File: config.mk
export PLATFORM = asap7
export DESIGN_NAME = shift_add_mult_seq
export DESIGN_NICKNAME = d
export VERILOG_FILES = /design/src/rtl/shift_add_mult_seq.sv
export SDC_FILE = /design/constraint.sdc
export NUM_CORES = 1
export LEC_CHECK = 0
export BUFFER_PORTS_ARGS = -buffer_cell BUFx3_ASAP7_75t_R
export CAP_MARGIN = 20
export CORE_MARGIN = 2
export CORE_UTILIZATION = 40
export CORNER = WC
export DETAILED_ROUTE_END_ITERATION = 10
export PLACE_DENSITY = 0.65
export SETUP_SLACK_MARGIN = 30.0
export SLEW_MARGIN = 5
export SYNTH_ARGS = -nofsm -noshare
export SYNTH_HDL_FRONTEND = slang
export SYNTH_SLANG_ARGS = --single-unit
File: constraint.sdc
# times in ps, capacitances in fF
create_clock -name clk_i -period 588 [get_ports clk_i]
set_input_delay 58.8 -clock clk_i [delete_from_list [all_inputs] [get_ports clk_i]]
set_output_delay 58.8 -clock clk_i [all_outputs]
set_load 2 [all_outputs]
File: src/rtl/shift_add_mult_seq.sv
// Sequential unsigned N x N shift-and-add multiplier with valid/ready handshakes on both sides.
// Latency: N+1 edges from the accept edge to out_valid; one operation in flight at a time.
// Backpressure: product and out_valid are held in DONE until out_ready; in_ready stays low until IDLE.
module shift_add_mult_seq #(
    parameter int N = 8
) (
    input  logic             clk_i,
    input  logic             rst_i,
    input  logic             in_valid_i,
    output logic             in_ready_o,
    input  logic [N-1:0]     a_i,
    input  logic [N-1:0]     b_i,
    output logic             out_valid_o,
    input  logic             out_ready_i,
    output logic [2*N-1:0]   product_o,
    output logic             busy_o
);

    localparam int CNT_W = $clog2(N + 1);

    typedef enum logic [1:0] {
        S_IDLE,
        S_RUN,
        S_DONE
    } state_t;

    state_t           state_q, state_d;
    logic [CNT_W-1:0] count_q, count_d;
    logic [N-1:0]     acc_hi_q, acc_hi_d;
    logic [N-1:0]     acc_lo_q, acc_lo_d;
    logic [N-1:0]     mcand_q, mcand_d;
    logic [N:0]       sum;

    always_ff @(posedge clk_i) begin
        if (rst_i) begin
            state_q  <= S_IDLE;
            count_q  <= '0;
            acc_hi_q <= '0;
            acc_lo_q <= '0;
            mcand_q  <= '0;
        end else begin
            state_q  <= state_d;
            count_q  <= count_d;
            acc_hi_q <= acc_hi_d;
            acc_lo_q <= acc_lo_d;
            mcand_q  <= mcand_d;
        end
    end

    always_comb begin
        state_d  = state_q;
        count_d  = count_q;
        acc_hi_d = acc_hi_q;
        acc_lo_d = acc_lo_q;
        mcand_d  = mcand_q;
        // Carry-out lands in sum[N] and is shifted into the top of acc_hi.
        sum      = {1'b0, acc_hi_q} + (acc_lo_q[0] ? {1'b0, mcand_q} : '0);

        case (state_q)
            S_IDLE: begin
                if (in_valid_i) begin
                    mcand_d  = a_i;
                    acc_lo_d = b_i;
                    acc_hi_d = '0;
                    count_d  = '0;
                    state_d  = S_RUN;
                end
            end
            S_RUN: begin
                acc_hi_d = sum[N:1];
                acc_lo_d = {sum[0], acc_lo_q[N-1:1]};
                count_d  = count_q + CNT_W'(1);
                if (count_q == CNT_W'(N - 1)) begin
                    state_d = S_DONE;
                end
            end
            S_DONE: begin
                if (out_ready_i) begin
                    state_d = S_IDLE;
                end
            end
            default: begin
                state_d = S_IDLE;
            end
        endcase
    end

    assign in_ready_o  = (state_q == S_IDLE) && !rst_i;
    assign out_valid_o = (state_q == S_DONE) && !rst_i;
    assign busy_o      = (state_q != S_IDLE) && !rst_i;
    assign product_o   = {acc_hi_q, acc_lo_q};

endmodule

**Yosys cells after proc, flatten, opt, wreduce, memory -nomap -nowiden**

Cells that the tools add are included.

- Output and inout bits: 19
- Register bits: 30
- Logic and storage cells: 34
- Input bits: 20

- Reductions and logical operators: 10
- Mux-type cells: 11
- Add/subtract/negate cells: 2
- Eq/ne operators: 6

Operators by type and width:

| operator | number |
|---|---|
| $pmux 8 s2 | 2 |
| $mux 8 | 3 |
| $add 8x8->9 | 1 |
| $pmux 4 s2 | 1 |
| $mux 2 | 3 |
| $ne 2x2->1 const B | 3 |
| $pmux 2 s3 | 1 |
| $add 4x1->4 const B | 1 |
| $eq 4x3->1 const B | 1 |
| $mux 4 | 1 |
| $reduce_and 2->1 | 2 |
| $reduce_bool 2->1 | 2 |
| $logic_and 1x1->1 | 3 |
| $reduce_and 3->1 | 1 |
| $eq 2x1->1 const B | 1 |
| $eq 2x2->1 const B | 1 |
| $logic_not 2->1 | 1 |
| $logic_not 1->1 | 1 |

**Logic depth before layout (Yosys ltp)**

Gate-level depths: netlist of run 1.

- Depth in word-level cells: 3
- Mapped depth: 8
- Mapped depth without buffers: 6

**Least setup slack after synthesis of run 1**

No wires, ideal clock.

- Path type: reg-to-reg
- Start: register acc_lo_q[0]
- End: register acc_hi_q[4]
- Stages on the path, launching flop included: 8
- Clock period less this slack: 414.6 ps
- Library setup time: 27.3 ps
- Data required time: 560.7 ps
- Slack: 173.4 ps
- Arrival time: 387.3 ps
- Path buffers: 2
- Cell sequence: DFFHQNx1 -> BUFx6f -> AOI211x1 -> MAJx2 -> AO32x1 -> XNOR2x1 -> AO32x1 -> BUFx3

- Longest elaborated chain between the ends: 3

Ends and longest elaborated chain:

| item | RTL line | source |
|---|---|---|
| start: declaration | 30 | `logic [N-1:0] acc_lo_q, acc_lo_d;` |
| start signal: assignment | 45 | `acc_lo_q <= acc_lo_d;` |
| $mux 8 | 57 | `sum = {1'b0, acc_hi_q} + (acc_lo_q[0] ? {1'b0, mcand_q} : '0);` |
| $add 8x8->9 | 57 |  |
| $pmux 8 s2 | 59 | `case (state_q)` |
| end signal: assignment | 44 | `acc_hi_q <= acc_hi_d;` |
| end: declaration | 29 | `logic [N-1:0] acc_hi_q, acc_hi_d;` |

Every way passes these cells.
A chain may end at the register's enable or synchronous reset.

**Worst setup path in the final report of run 1**

- Start: register acc_lo_q[0]
- End: register acc_hi_q[6]

The elaborated chain is that of the path after synthesis.

==> impl_metrics.toml, run 1 <==
[pwr]
leakagePower_nw = 416.0
total_power_uw = 121.4
power_density_mw_per_mm2 = 3718
irDropWorstVdd_mv = 0.8273

[clock_tree]
cts_tree = "done"
cts_resized = 0
insertion_delay_ps = 79
cts_num_sinks = 30
path_clk_slew_ps = 54
ctsHoldBuffers = 0
postCtsSetupBuffers = 0
root_buffer = "BUFx2"
htreeDepth = 2
cts_max_path_buffers = 2
numCtsBuffers = 5

[global_route]
grt_max_degree = 24
grt_use_m3 = 0.08318
top_usage_layer = "M2"
overflow = 0
track_usage = 0.04672
use_m4 = 0.03107
global_route.usage.m2 = 0.1017
grt_pass1_vias = 1916
grt_pass1_wl_um = 931

[cells_and_area]
nNetsFinal = 273
diodes = 0
stdcell_area_um2 = 32.66
fin_util = 0.4786
syn_to_final_growth_pct = 12.85
drive_above_1_share = 0.4606
finalNonFillerCells = 314
n_fill_cell = 369

[setup_path]
required_ps = 663
critPathMaxFanout = 10
worst_ep_arrival_time_ps = 559
crit_path_end_kind = "flop"
worstSetupStartpointType = "flop"
criticalPathCategory = "flop to flop"

[routing]
wl_m2_um = 226
wl_m3_um = 257
route.detailed.wl_per_inst_um = 1.834
drt-vias-per-instance = 6.398
wl_m4_um = 70
drcViolationCount = 0
wirelength_um = 576
drt_iter0_markers = 89
ant_nets = 0
vias = 2009
first_pass_iters = 3

[die]
rows = 30
core_um2 = 68.23
start_util = 0.4241
die_h_um = 12.51
die_w_um = 12.51
ios = 39
die_area_um2 = 156.4

[synthesis]
synth_top_area_frac = 0.3023
ys.flop_type = "DFFHQNx1"
ys_ff_latch = 30
async_reset_ff_frac = 0
syn_inst = 232
yosysWarningCount = 1
synth_area_um2 = 28.94
yosysMostFrequentCell = "DFFHQNx1"
synth.largest_area_cell = "DFFHQNx1"
synth.avg_cell_area_um2 = 0.1247
synth.area.top_cells = "DFFHQNx1 30%, OA211x2 8.9%, AOI211x1 6.0%"
ys_seq_area_frac = 0.3023
yosys-top-cells-count = "30 x DFFHQNx1, 26 x INVx1, 22 x OA211x2, 21 x BUFx2, 14 x NAND2x1"
syn_nets = 252
ys_types = 36

[place]
place.gp.congestion = 0.5428
dpl_cell_area_um2 = 32.03
io_buffers = 38
place_hpwl_um = 442.1
dp.cells = 306

[timing]
drv_slew = 0
rsz0062_at_grt = "false"
tns_ps = 0
tightest_slew_ps = 271.4
period_minus_slack_ps = 483.4
finClkSkew_ps = 9.664
setup_viol = 0
slew_headroom = 0.1518
fmax_ghz = 2.069
fin_crit_sh = 0.8221
final_hold_viol_count = 0

[run]
maxCapViolCount = 0

[hold_path]
min_path_type = "input port to flop"

[status]
status = "completed"
[sequential cells by signal, indices dropped and copies added, names as in the netlist]
name      flops
acc_hi_q      8
mcand_q       8
count_q       4
acc_lo_q      8
state_q       2
[path summary, 6_finish.rpt]
path	end	depth (start not counted)	slack [ps]	start
max	acc_hi_q[6]	7	105	acc_lo_q[0]
min	count_q[2]	2	9	rst_i
max reg2reg	acc_hi_q[6]	7	105	acc_lo_q[0]
min reg2reg	acc_lo_q[2]	1	90	acc_lo_q[2]
[critical path: stages (launching register included)]
cell      delay [ps]
DFFHQNx1         148
BUFx2             69
AO21x1            37
AND3x1            25
OR3x1             54
AND5x2            46
OA211x2           49
OR3x2             51
[cells in the final DEF, fill, tap and decap left out, types with 4 or more instances in the layout]
master / n
AND3x1: 5
BUFx3: 38
AO32x1: 8
XOR2x2: 4
OR3x1: 9
NOR2x1: 11
OA21x2: 12
AOI211x1: 10
OR2x2: 9
AO21x1: 9
AND2x2: 5
OA211x2: 22
INVx1: 26
NAND2x1: 14
XNOR2x2: 6
BUFx2: 8
DFFHQNx1: 30
[report_power, final]
group          switching, mW  internal (mW)
Clock                 0.0182         0.0104
Combinational         0.0161         0.0170
Sequential           0.00580         0.0536
Total                 0.0401         0.0809
[stage by stage]
| step | hold slack [ps] | setup WS (ps) |
|---|---|---|
| final | 8.600 | 104.6 |
| after global routing | 3.497 | 91.83 |
| after CTS | 7.741 | 104.8 |
| after detailed placement | 90.70 | 113.8 |
| after global placement | 91.02 | 119.7 |
| after floorplan | 87.07 | 173.4 |
[layer usage]
metal / vias to the layer above / share of wire
M1: 830 / -
M2: 1067 / 0.39
M3: 92 / 0.45
M4: 20 / 0.12
M5: 0 / 0.036
M6: 0 / 0
M7: - / 0
[cell type report]
| cell class | instances | area, um2 | share of cell area |
|---|---|---|---|
| multi-input cells | 145 | 16.61 | 0.5085 |
| repair buffers | 41 | 3.543 | 0.1085 |
| clock buffers | 6 | 0.4811 | 0.01473 |
| flip-flops and latches | 30 | 8.748 | 0.2679 |
| inverters | 30 | 1.385 | 0.04241 |
| clock inverters | 2 | 0.1458 | 0.004464 |
| well taps | 60 | 1.750 | 0.05357 |
[cells by family (layout without fill, tap and decap cells)]
logic type | count (synthesis) | in the layout | synth area share
buffers and inverters | 57 | 79 | 0.1239
adder cells (fa/ha/maj) | 2 | 2 | 0.009068
AO/OA/AOI/OAI | 69 | 69 | 0.2937
XOR/XNOR | 13 | 13 | 0.07355
flip-flops | 30 | 30 | 0.3023
AND/OR/NAND/NOR | 61 | 61 | 0.1975
Power figures use the tool's default switching activity.
==> inputs of run 2 (changes only) <==
Settings changed: PLACE_DENSITY 0.65 to 0.67.
Clock period 588 ps to 400 ps, I/O delays scaled along.
==> impl_metrics.toml, run 2 (synthesized netlist as in run 1, its figures left out) <==
[routing]
vias = 2134
wirelength_um = 601
route.detailed.wl_per_inst_um = 1.768
drt-vias-per-instance = 6.276
drt_iter0_markers = 34
drcViolationCount = 0
ant_nets = 0
first_pass_iters = 3

[die]
die_h_um = 12.51
ios = 39
core_um2 = 68.23
die_area_um2 = 156.4
rows = 30
die_w_um = 12.51
start_util = 0.4241

[pwr]
irDropWorstVdd_mv = 1.312
power_density_mw_per_mm2 = 5443
leakagePower_nw = 468.4

[cells_and_area]
stdcell_area_um2 = 35.14
drive_above_1_share = 0.5214
nNetsFinal = 299
final_common_cell = "BUFx3"
reg.largest.list = "acc_hi_q (8), acc_lo_q (8), mcand_q (8)"
syn_to_final_growth_pct = 21.41
layout_common_cells = "42 x BUFx3, 30 x DFFHQNx1, 27 x BUFx2, 25 x INVx1, 22 x OA211x2"
diodes = 0

[timing]
rsz0062_at_grt = "true"
tightest_slew_ps = 186.3
finClkSkew_ps = 6.419
fin_ws_ps = 0.6943
period_minus_slack_ps = 399.3
slew_headroom = 0.4178
final_hold_viol_count = 0
setup_viol = 0
fmax_ghz = 2.504
drv_slew = 0
fin_crit_sh = 0.9983

[status]
status = "completed"

[setup_path]
worst_ep_arrival_time_ps = 473
criticalPathCategory = "flop to flop"
reg2reg_depth = 7
r2r_setup_slack_ps = 0.7
required_ps = 473
cp-startpoint = "acc_hi_q[5]"
crit_path_end = "acc_hi_q[7]"
critPathMaxFanout = 4
crit_path_end_kind = "flop"
r2r_start = "acc_hi_q[5]"
worstSetupStartpointType = "flop"
regToRegEndpoint = "acc_hi_q[7]"

[clock_tree]
cts_num_sinks = 30
numCtsBuffers = 5
root_buffer = "BUFx2"
path_clk_slew_ps = 47
insertion_delay_ps = 75
htreeDepth = 2
cts_max_path_buffers = 2
cts_tree = "done"

[place]
place.gp.congestion = 0.5577
place_hpwl_um = 461.8
place_ws_ps = -3.695
io_buffers = 38
dpl_cell_area_um2 = 33.27

[global_route]
grt_pass1_vias = 2063
overflow = 0
grt_pass1_wl_um = 976
track_usage = 0.04846
grt_max_degree = 21

[run]
maxCapViolCount = 0

[hold_path]
min_path_type = "input port to flop"
## run 2: cell type report
type                    count  area (um2)
well taps                  60       1.750
inverters                  30       1.400
flip-flops and latches     30       8.748
multi-input cells         145       16.72
fillers                   372       33.10
repair buffers             67       5.759
clock buffers               8      0.7582
## run 2: power by group
part / leakage (nW) / switching (mW) / total, mW / internal, mW
logic: 375 / 0.0276 / 0.0576 / 0.0296
registers: 81.3 / 0.00651 / 0.0854 / 0.0788
clock network: 11.8 / 0.0247 / 0.0483 / 0.0235
total: 468 / 0.0588 / 0.191 / 0.132
## run 2: worst min path at each step
stage / startpoint / to / slack (ps) / depth (start not counted)
2_1_floorplan: out_ready_i / state_q[1] / 69 / 2
5_1_grt: a_i[0] / mcand_q[0] / 0.07 / 2
3_5_place_dp: acc_lo_q[6] / acc_lo_q[6] / 90 / 1
4_1_cts: a_i[2] / mcand_q[2] / 4 / 2
6_report: out_ready_i / state_q[1] / 7 / 3
3_3_place_gp: acc_lo_q[2] / acc_lo_q[2] / 90 / 1
## run 2: per-stage QoR
stage	hold WS, ps	power [mW]	instances	TNS (ps)	utilization
final	6.738	0.1913	340	0	0.5150
after global routing	0.06955	0.1982	340	-11.64	0.5150
after CTS	4.183	0.1908	336	0	0.5079
after detailed placement	89.97	0.1422	322	-7.154	0.4876
after global placement	90.08	0.1419	322	-1.226	0.4876
after floorplan	68.92	0.1304	232	-19.02	-
## run 2: routing by layer
metal | GRT usage | wire, um | vias to the layer above | part of all wire
M7 | 0 | 0 | - | 0
M6 | 0 | 0 | 0 | 0
M5 | 0.01645 | 29 | 0 | 0.048
M4 | 0.02719 | 72 | 23 | 0.12
M3 | 0.08952 | 276 | 107 | 0.46
M2 | 0.1042 | 222 | 1122 | 0.37
M1 | - | - | 882 | -
## run 2: timing repair
item | in CTS | in global routing
endpoints found under the hold margin | 0 | 2
setup buffers | 6 | 2
pin swaps | 8 | 5
resized for setup | 5 | 6
hold buffers | 0 | 2
endpoints found under the setup margin | 7 | 13
## run 2: worst max-delay path, stage by stage, from the launching register on
cell and delay [ps]:
DFFHQNx1 100, BUFx3 43, AOI211x1 32, OA21x2 46, OA211x2 48, OA21x2 37
AO221x1 45, AO32x1 45
==> inputs of run 3 (changes only) <==
Settings changed: CORE_MARGIN 2 to unset, GPL_ROUTABILITY_DRIVEN set to 0.
==> impl_metrics.toml, run 3 (synthesized netlist as in run 1, its figures left out) <==
[status]
status = "complete, but fails checks"
violations = "setup timing"

[clock_tree]
htreeDepth = 2
cts_tree = "done"
cts_max_path_buffers = 2
root_buffer = "BUFx2"
insertion_delay_ps = 75
numCtsBuffers = 5
path_clk_slew_ps = 47
cts_num_sinks = 30

[pwr]
irDropWorstVdd_mv = 1.257
power_frac_clock = 0.240
power_density_mw_per_mm2 = 5347
p_sw_uw = 58.45
total_power_uw = 187.3
leakagePower_nw = 461.9
p_int_uw = 128.4
switching_share = 0.3120
power.share.combinational = 0.304
pwr-share-seq = 0.456

[global_route]
grt_pass1_wl_um = 877
track_usage = 0.06231
overflow = 0
grt_pass1_vias = 2017
grt_max_degree = 23

[setup_path]
critPathMaxFanout = 7
worstSetupStartpointType = "flop"
worst_ep_arrival_time_ps = 474
required_ps = 474
criticalPathCategory = "flop to flop"
crit_path_end_kind = "flop"

[cells_and_area]
diodes = 0
stdcell_area_um2 = 35.04
fin_util = 0.4937
drive_above_1_share = 0.5179
nNetsFinal = 299
n_fill_cell = 372
syn_to_final_growth_pct = 21.06
final_common_cell = "BUFx3"
layout_common_cells = "39 x BUFx3, 30 x DFFHQNx1, 30 x BUFx2, 26 x INVx1, 22 x OA211x2"
reg.largest.list = "acc_hi_q (8), acc_lo_q (8), mcand_q (8)"

[die]
die_area_um2 = 110.4
start_util = 0.4078
ios = 39
rows = 31
core_um2 = 70.96
die_w_um = 10.51
die_h_um = 10.51

[place]
io_buffers = 38
place_hpwl_um = 414.6
dpl_cell_area_um2 = 33.49

[timing]
setup_viol = 2
fmax_ghz = 2.495
slew_headroom = 0.4535
fin_crit_sh = 1.002
drv_slew = 0
fin_ws_ps = -0.7629
final_hold_viol_count = 0
tightest_slew_ps = 174.9
rsz0062_at_grt = "true"
hold_ws_ps = 7.792
finClkSkew_ps = 6.975
period_minus_slack_ps = 400.8

[run]
maxCapViolCount = 0

[routing]
drt_iter0_markers = 57
first_pass_iters = 6
wirelength_um = 548
drcViolationCount = 0
ant_nets = 0
vias = 2080
route.detailed.wl_per_inst_um = 1.602
drt-vias-per-instance = 6.082

[hold_path]
min_path_type = "input port to flop"
==> run 3: timing repair <==
action | 4_1_cts | 5_1_grt
gates resized for setup | 1 | 3
hold buffers | 0 | 2
endpoints found under the setup margin | 5 | 8
pin swaps | 4 | 9
setup buffers | 5 | 1
hold endpoints to repair | 0 | 2
cloned | 0 | 0
==> run 3: final cells by class <==
class | instances | area (um2) | area share
inverter | 30 | 1.400 | 0.03995
timing repair buffer | 67 | 5.642 | 0.1610
sequential | 30 | 8.748 | 0.2497
clock buffer | 8 | 0.7144 | 0.02039
tap | 62 | 1.808 | 0.05160
multi-input combinational | 145 | 16.72 | 0.4773
==> run 3: power by group through the flow <==
stage / clock (mW) / sequential [mW] / combinational, mW
5_1_grt: 0.0488 / 0.0858 / 0.0599
3_5_place_dp: 0 / 0.0883 / 0.0543
6_report: 0.0450 / 0.0853 / 0.0570
3_3_place_gp: 0 / 0.0882 / 0.0542
4_1_cts: 0.0456 / 0.0852 / 0.0566
2_1_floorplan: 0 / 0.0881 / 0.0423
==> run 3: worst max-delay path, cell delays in order (launching register included) <==
cell and delay [ps]:
DFFHQNx1 94, BUFx6f 43, NOR2x2 16, XNOR2x2 56
AO32x1 61, AND2x2 38, AO221x1 43, AO32x1 46
==> run 3: path summary, 6_finish.rpt <==
check / slack [ps] / cells past startpoint / end / startpoint
worst max-delay path: -0.8 / 7 / acc_hi_q[7] / acc_lo_q[0]
worst min-delay path: 8 / 2 / mcand_q[0] / a_i[0]
worst max register to register: -0.8 / 7 / acc_hi_q[7] / acc_lo_q[0]
worst min register to register: 90 / 1 / acc_lo_q[3] / acc_lo_q[3]
==> run 3: routing by layer <==
layer  GRT usage  part of all wire  wire length (um)
M7             0                 0                 0
M6             0                 0                 0
M5       0.01453             0.027                15
M4       0.03123             0.093                51
M3        0.1276              0.50               275
M2        0.1291              0.38               207
==> run 3: per-stage QoR <==
step | TNS, ps | setup slack [ps] | std cells
after CTS | -2.661 | -1.465 | 339
final | -1.346 | -0.7629 | 342
after floorplan | -19.02 | -7.772 | 232
after detailed placement | -2.967 | -1.697 | 326
after global placement | 0 | 1.878 | 326
after global routing | -43.98 | -13.26 | 342
